===== src/rtl/lcd_bus_arbiter.sv =====
// Shares the HD44780 LCD bus between two single-write requesters after running power-on wait and init.
// Latency: ack pulses SETUP+E_HIGH+HOLD+exec cycles after the grant cycle; at least one IDLE cycle between transfers.
// Backpressure: a requester holds req until its ack; held requests wait through power-on, init and the other side's transfer.
//
// Ports:
//   clk, rst          : system clock, synchronous active-high reset
//   req0/rs0/data0    : requester 0 write request, register select, byte; ack0 pulses on completion
//   req1/rs1/data1    : requester 1, same as above; ack1 pulses on completion
//   rs, e, data       : LCD pins (all registered)
//   ready             : init sequence finished, sticky until reset
//   busy              : high in every state except IDLE
module lcd_bus_arbiter #(
  parameter int POWERON_CYC   = 2_000_000,
  parameter int SETUP_CYC     = 8,
  parameter int E_HIGH_CYC    = 40,
  parameter int HOLD_CYC      = 8,
  parameter int EXEC_CYC      = 5000,
  parameter int LONG_EXEC_CYC = 200_000
) (
  input  logic       clk,
  input  logic       rst,
  input  logic       req0,
  input  logic       rs0,
  input  logic [7:0] data0,
  output logic       ack0,
  input  logic       req1,
  input  logic       rs1,
  input  logic [7:0] data1,
  output logic       ack1,
  output logic       rs,
  output logic       e,
  output logic [7:0] data,
  output logic       ready,
  output logic       busy
);

  function automatic int max2(input int a, input int b);
    return (a > b) ? a : b;
  endfunction

  localparam int CNT_MAX = max2(max2(max2(POWERON_CYC, SETUP_CYC), max2(E_HIGH_CYC, HOLD_CYC)),
                                max2(EXEC_CYC, LONG_EXEC_CYC));
  localparam int CW = $clog2(CNT_MAX + 1);

  typedef logic [CW-1:0] cnt_t;

  // Terminal counts: a phase of N cycles runs with cnt = 0 .. N-1.
  localparam cnt_t PWR_LAST   = cnt_t'(POWERON_CYC - 1);
  localparam cnt_t SETUP_LAST = cnt_t'(SETUP_CYC - 1);
  localparam cnt_t EHI_LAST   = cnt_t'(E_HIGH_CYC - 1);
  localparam cnt_t HOLD_LAST  = cnt_t'(HOLD_CYC - 1);
  localparam cnt_t EXEC_LAST  = cnt_t'(EXEC_CYC - 1);
  localparam cnt_t LONG_LAST  = cnt_t'(LONG_EXEC_CYC - 1);

  typedef enum logic [2:0] {PWR_WAIT, INIT_LOAD, IDLE, SETUP, E_HI, HOLD, EXEC} state_t;

  function automatic logic [7:0] init_rom(input logic [1:0] i);
    case (i)
      2'd0:    return 8'h38;  // 8-bit bus, 2 lines, 5x8 font
      2'd1:    return 8'h0C;  // display on, cursor off
      2'd2:    return 8'h06;  // increment, no shift
      default: return 8'h01;  // clear
    endcase
  endfunction

  state_t     state, state_nxt;
  cnt_t       cnt, cnt_nxt;
  logic [1:0] idx, idx_nxt;
  logic       last_grant, last_grant_nxt;
  logic       rs_nxt, e_nxt, ack0_nxt, ack1_nxt, ready_nxt, busy_nxt;
  logic [7:0] data_nxt;
  logic       long_cmd, grant0, grant1;
  cnt_t       exec_last;

  // Clear and home need the long execution wait; judged on the byte already on the bus.
  assign long_cmd  = !rs && (data == 8'h01 || data == 8'h02);
  assign exec_last = long_cmd ? LONG_LAST : EXEC_LAST;

  // On a tie, the requester that did not win last time goes first.
  assign grant0 = req0 && (!req1 || last_grant);
  assign grant1 = req1 && (!req0 || !last_grant);

  always_comb begin
    state_nxt      = state;
    cnt_nxt        = cnt + cnt_t'(1);
    idx_nxt        = idx;
    last_grant_nxt = last_grant;
    rs_nxt         = rs;
    data_nxt       = data;
    ready_nxt      = ready;

    unique case (state)
      PWR_WAIT: begin
        if (cnt == PWR_LAST) begin
          state_nxt = INIT_LOAD;
          cnt_nxt   = '0;
        end
      end
      INIT_LOAD: begin
        rs_nxt    = 1'b0;
        data_nxt  = init_rom(idx);
        state_nxt = SETUP;
        cnt_nxt   = '0;
      end
      IDLE: begin
        cnt_nxt = '0;
        if (grant0) begin
          rs_nxt         = rs0;
          data_nxt       = data0;
          last_grant_nxt = 1'b0;
          state_nxt      = SETUP;
        end else if (grant1) begin
          rs_nxt         = rs1;
          data_nxt       = data1;
          last_grant_nxt = 1'b1;
          state_nxt      = SETUP;
        end
      end
      SETUP: begin
        if (cnt == SETUP_LAST) begin
          state_nxt = E_HI;
          cnt_nxt   = '0;
        end
      end
      E_HI: begin
        if (cnt == EHI_LAST) begin
          state_nxt = HOLD;
          cnt_nxt   = '0;
        end
      end
      HOLD: begin
        if (cnt == HOLD_LAST) begin
          state_nxt = EXEC;
          cnt_nxt   = '0;
        end
      end
      EXEC: begin
        if (cnt == exec_last) begin
          cnt_nxt = '0;
          if (ready) begin
            state_nxt = IDLE;
          end else begin
            // ready is low only while the init ROM is being played out
            idx_nxt = idx + 2'd1;
            if (idx == 2'd3) begin
              ready_nxt = 1'b1;
              state_nxt = IDLE;
            end else begin
              state_nxt = INIT_LOAD;
            end
          end
        end
      end
      default: begin
        state_nxt = PWR_WAIT;
        cnt_nxt   = '0;
      end
    endcase

    // Outputs are registered from the next state so they line up with the state they describe.
    e_nxt    = (state_nxt == E_HI);
    busy_nxt = (state_nxt != IDLE);
    ack0_nxt = ready && (state_nxt == EXEC) && (cnt_nxt == exec_last) && !last_grant_nxt;
    ack1_nxt = ready && (state_nxt == EXEC) && (cnt_nxt == exec_last) &&  last_grant_nxt;
  end

  always_ff @(posedge clk) begin
    if (rst) begin
      state      <= PWR_WAIT;
      cnt        <= '0;
      idx        <= 2'd0;
      last_grant <= 1'b1;
      rs         <= 1'b0;
      e          <= 1'b0;
      data       <= 8'h00;
      ack0       <= 1'b0;
      ack1       <= 1'b0;
      ready      <= 1'b0;
      busy       <= 1'b1;
    end else begin
      state      <= state_nxt;
      cnt        <= cnt_nxt;
      idx        <= idx_nxt;
      last_grant <= last_grant_nxt;
      rs         <= rs_nxt;
      e          <= e_nxt;
      data       <= data_nxt;
      ack0       <= ack0_nxt;
      ack1       <= ack1_nxt;
      ready      <= ready_nxt;
      busy       <= busy_nxt;
    end
  end

endmodule


===== config.mk =====
export PLATFORM = ihp-sg13g2
export DESIGN_NAME = lcd_bus_arbiter
export DESIGN_NICKNAME = d
export VERILOG_FILES = /design/src/rtl/lcd_bus_arbiter.sv
export SDC_FILE = /design/constraint.sdc
export NUM_CORES = 1
export LEC_CHECK = 0
export BUFFER_PORTS_ARGS = -buffer_cell sg13g2_buf_2
export CAP_MARGIN = 20
export CORE_UTILIZATION = 45
export CTS_CLUSTER_DIAMETER = 200
export CTS_CLUSTER_SIZE = 6
export DETAILED_ROUTE_END_ITERATION = 8
export PLACE_DENSITY = 0.65
export RECOVER_POWER = 50
export SLEW_MARGIN = 10
export SYNTH_ARGS = -nofsm -noshare
export SYNTH_HDL_FRONTEND = slang
export SYNTH_SLANG_ARGS = --single-unit

===== constraint.sdc =====
create_clock -name clk -period 1.5 [get_ports clk]
set_clock_uncertainty 0.05 [all_clocks]
set_input_delay 0.15 -clock clk [delete_from_list [all_inputs] [get_ports clk]]
set_output_delay 0.15 -clock clk [all_outputs]
set_load 0.005 [all_outputs]

==> impl_metrics.xml <==
<?xml version="1.0" encoding="UTF-8"?>
<metrics>
  <group name="floorplanning">
    <metric name="coreArea" unit="µm²">10700</metric>
    <metric name="chipHeight" unit="µm">141</metric>
    <metric name="taps" unit="">0</metric>
    <metric name="floorplan.initialDensity" unit="%">46.9</metric>
    <metric name="die_w" unit="µm">141</metric>
    <metric name="design.portCount" unit="">36</metric>
    <metric name="core.rowCount" unit="">27</metric>
    <metric name="die-area" unit="µm²">19800</metric>
  </group>
  <group name="synth">
    <metric name="synth_compound_area_share" unit="%">8.80</metric>
    <metric name="yosysSeqAreaShare" unit="%">40.0</metric>
    <metric name="dominant_combinational_cell_family_by_area_after_synthesis" unit="">simple AND/OR/NAND/NOR gates</metric>
    <metric name="synthXorXnorAreaFrac" unit="%">7.22</metric>
    <metric name="multiplexer_area_fraction_after_synthesis" unit="%">5.49</metric>
    <metric name="flip_flop_and_latch_count_after_synthesis" unit="">41</metric>
    <metric name="netlist_instances" unit="">334</metric>
    <metric name="synthesis.area_per_instance" unit="µm²">15.1</metric>
    <metric name="yosys_warnings" unit="">1</metric>
    <metric name="synth_cell_type_count" unit="">33</metric>
    <metric name="syn-cell-area" unit="µm²">5030</metric>
    <metric name="synth-simple-area-share" unit="%">34.2</metric>
  </group>
  <group name="critical_path">
    <metric name="r2r_slack" unit="ns">-0.10</metric>
    <metric name="worstPathRequired" unit="ns">1.56</metric>
    <metric name="cp-start-kind" unit="">flop</metric>
    <metric name="rr_endpoint" unit="">ack0$_SDFF_PP0_</metric>
    <metric name="worstPathMaxFanout" unit="">3</metric>
    <metric name="cp_data_arrival_time" unit="ns">1.66</metric>
    <metric name="r2r-start" unit="">data[4]$_SDFFE_PP0P_</metric>
    <metric name="r2r.worst_path.cells" unit="">7</metric>
    <metric name="crit_end_element" unit="">flop</metric>
    <metric name="timing_worst_setup_path_type" unit="">reg2reg</metric>
  </group>
  <group name="final_layout">
    <metric name="final_non_filler_cells" unit="">512</metric>
    <metric name="seqCellArea" unit="µm²">2020</metric>
    <metric name="filler_cell_count" unit="">606</metric>
    <metric name="multi_input_area" unit="µm²">2960</metric>
    <metric name="finalCoreUtilization" unit="%">61.4</metric>
    <metric name="antenna_cells_inserted" unit="">0</metric>
    <metric name="layout-drive-gt1-share" unit="%">16.0</metric>
    <metric name="fin_nets" unit="">529</metric>
    <metric name="layout-area-overhead-vs-synth" unit="%">30.9</metric>
  </group>
  <group name="detailed_routing">
    <metric name="wl_metal2" unit="mm">5.69</metric>
    <metric name="metal4_wirelength" unit="µm">537</metric>
    <metric name="final_antenna_net_count" unit="">0</metric>
    <metric name="detailroute.via_count" unit="">2850</metric>
    <metric name="viasPerCell" unit="">5.57</metric>
    <metric name="routed_wire_length" unit="mm">11.1</metric>
    <metric name="drt-initial-drc-count" unit="">153</metric>
    <metric name="dr.pass1.iters" unit="">4</metric>
    <metric name="post_drt_wl_per_cell" unit="µm">21.6</metric>
    <metric name="wl_metal3" unit="mm">4.78</metric>
    <metric name="drc" unit="">0</metric>
  </group>
  <group name="grt">
    <metric name="grt_max_degree" unit="">9</metric>
    <metric name="grt_pass1_wl" unit="mm">17.9</metric>
    <metric name="grt_pass1_vias" unit="">2926</metric>
    <metric name="overflow" unit="">0</metric>
    <metric name="global_route.usage.total" unit="%">8.02</metric>
    <metric name="antenna_found_initial" unit="">0</metric>
  </group>
  <group name="flow_run">
    <metric name="cap_violations" unit="">0</metric>
  </group>
  <group name="clock_network">
    <metric name="clkTransAtPathRegs" unit="ns">0.05</metric>
    <metric name="tritoncts" unit="">done</metric>
    <metric name="cts_inserted_buffers" unit="">9</metric>
    <metric name="cts_root_buf" unit="">sg13g2_buf_4</metric>
    <metric name="deepest_level_of_the_cts_h_tree" unit="">3</metric>
    <metric name="insertion_delay_of_the_later_clocked_pin_in_the_worst_skew_pair" unit="ns">0.23</metric>
    <metric name="ctsLongestPathBuffers" unit="">2</metric>
    <metric name="numClockSinks" unit="">41</metric>
    <metric name="holdBufCountCts" unit="">0</metric>
  </group>
  <group name="timing">
    <metric name="tightestPinTransition" unit="ns">0.228</metric>
    <metric name="fin_ws" unit="ns">-0.104</metric>
    <metric name="period_share" unit="%">107</metric>
    <metric name="slew_viol_final" unit="">0</metric>
    <metric name="fin_hold_ws" unit="ns">0.0765</metric>
    <metric name="report.final.setup_viol" unit="">12</metric>
    <metric name="rsz0062_at_grt" unit="">yes</metric>
    <metric name="period_needed" unit="ns">1.60</metric>
    <metric name="max-slew-margin-rel" unit="%">90.9</metric>
    <metric name="timing.final.hold_violations" unit="">0</metric>
    <metric name="fanout_violations" unit="">0</metric>
    <metric name="timing.setup.tns" unit="ns">-0.595</metric>
    <metric name="clock.fmax" unit="MHz">624</metric>
  </group>
  <group name="power">
    <metric name="power_frac_comb" unit="%">13.2</metric>
    <metric name="internal_power" unit="mW">1.90</metric>
    <metric name="worst_ir_drop_vdd" unit="mV">4.51</metric>
    <metric name="sw_frac_of_total" unit="%">19.6</metric>
    <metric name="switching_power" unit="µW">464</metric>
    <metric name="powerDensity" unit="nW/µm²">359</metric>
    <metric name="power.leakage" unit="nW">283</metric>
    <metric name="total_power" unit="mW">2.37</metric>
    <metric name="sequentialPowerShare" unit="%">65.6</metric>
    <metric name="power.clock.fraction" unit="%">21.2</metric>
  </group>
  <group name="outcome">
    <metric name="violations" unit="">negative setup slack</metric>
    <metric name="outcome" unit="">complete, but fails checks</metric>
  </group>
  <group name="hold_path">
    <metric name="hold_path_startpoint" unit="">rst</metric>
    <metric name="hold_path_class" unit="">in2reg</metric>
    <metric name="min_path_cells" unit="">2</metric>
    <metric name="hold_end" unit="">idx[0]$_SDFFE_PP0P_</metric>
  </group>
  <group name="place">
    <metric name="routabilityCongestion" unit="">0.557</metric>
    <metric name="hpwl_detailed" unit="mm">9.08</metric>
    <metric name="place.detailed.instances" unit="">483</metric>
    <metric name="buffer_ports.inserted" unit="">35</metric>
  </group>
</metrics>
-- Yosys cell counts, drive strengths merged --
library cell	instances	area, µm²
and3	5	63.5
or2	6	54.4
nand2	22	160
nand3b	3	38.1
nor3	23	216
inv	9	49.0
and2	9	81.6
a21o	4	50.8
o21ai	12	109
dfrbpq	41	2010
nor2b	13	118
tiehi	1	7.26
buf	13	149
nand4	13	142
nand3	15	136
a21oi	22	200
or3	1	14.5
a221oi	2	29.0
nor2	45	327
mux2	15	276
a22oi	5	54.2
dlygate4sd1	1	14.5
or4	4	58.1
nor4	10	131
xor2	7	102
xnor2	18	261
and4	8	116
nand2b	7	63.5
-- kinds of logic (layout without fill, tap and decap cells) --
group,after synthesis,in the layout
and+or+nand+nor,184,184
xor gates and xnor gates,25,25
other,1,41
muxes,15,15
DFF,41,41
AOI/OAI and AO/OA,45,45
buffers and inverters,23,161
-- worst max-delay path: stages (launching register included) --
cell and delay [ns]:
sg13g2_dfrbpq_2 0.20, sg13g2_or4_1 0.22, sg13g2_or4_1 0.24, sg13g2_and4_1 0.10, sg13g2_o21ai_1 0.17, sg13g2_a22oi_1 0.17, sg13g2_mux2_1 0.19, sg13g2_and4_1 0.15
-- cell type report --
| cell class | instances | area share (%) |
|---|---|---|
| clock buffer | 9 | 1.98 |
| clock inverter | 7 | 0.579 |
| inverter | 9 | 0.744 |
| multi-input combinational | 269 | 45.0 |
| sequential | 41 | 30.7 |
| tie | 41 | 4.52 |
| timing repair buffer | 136 | 16.5 |
-- power by group through the flow --
stage,registers [mW],clock network (mW),logic [mW]
CTS,1.55,0.515,0.304
detailed placement,1.57,0,0.292
finish,1.55,0.501,0.313
floorplan,1.57,0,0.175
global route,1.55,0.563,0.350
global placement,1.57,0,0.289
-- stage by stage --
step           worst slack (ns)  instance area [µm²]
2_1_floorplan           -0.0382                 5340
3_5_place_dp            -0.0984                 6150
4_1_cts                 -0.0935                 6440
6_report                 -0.104                 6580
5_1_grt                  -0.171                 6580
3_3_place_gp             -0.109                 6150
-- registers in the layout, summed over array words and instances, names as in the netlist --
signal	flops
last_grant	1
cnt	21
ack0	1
ready	1
data	8
rs	1
idx	2
state	3
busy	1
e	1
ack1	1
-- worst max-delay path by stage --
stage,start,endpoint,slack (ns)
6_report,data[4]$_SDFFE_PP0P_,ack0$_SDFF_PP0_,-0.10
5_1_grt,data[4]$_SDFFE_PP0P_,cnt[7]$_SDFF_PP0_,-0.17
4_1_cts,data[4]$_SDFFE_PP0P_,ack0$_SDFF_PP0_,-0.09
3_5_place_dp,data[7]$_SDFFE_PP0P_,ack0$_SDFF_PP0_,-0.1
3_3_place_gp,cnt[3]$_SDFF_PP0_,ack0$_SDFF_PP0_,-0.11
2_1_floorplan,cnt[0]$_SDFF_PP0_,ack0$_SDFF_PP0_,-0.04
-- cell usage in the layout (no fill, tap or decap), types with 11 or more instances in the layout --
cell type and count:
sg13g2_buf_1 101, sg13g2_nor2_1 42, sg13g2_tiehi 41, sg13g2_dfrbpq_1 33, sg13g2_buf_2 32, sg13g2_nand2_1 21
sg13g2_a21oi_1 20, sg13g2_xnor2_1 18, sg13g2_inv_1 16, sg13g2_nand3_1 15, sg13g2_nor3_2 14, sg13g2_mux2_1 14
sg13g2_nand4_1 13, sg13g2_o21ai_1 12, sg13g2_nor2b_1 11
-- timing repair --
action	in CTS	in global routing
setup buffers	5	9
hold endpoints to repair	0	0
pin swaps	12	17
setup endpoints to repair	14	28
resized for setup	13	23
-- layer usage --
layer	global-route usage (%)	vias up	part of all wire [%]
Metal1	-	1527	-
Metal2	20.3	1232	51
Metal3	12.4	89	43
Metal4	0.142	2	4.9
Metal5	0.146	-	0.47
(Power assumes the default switching activity.)
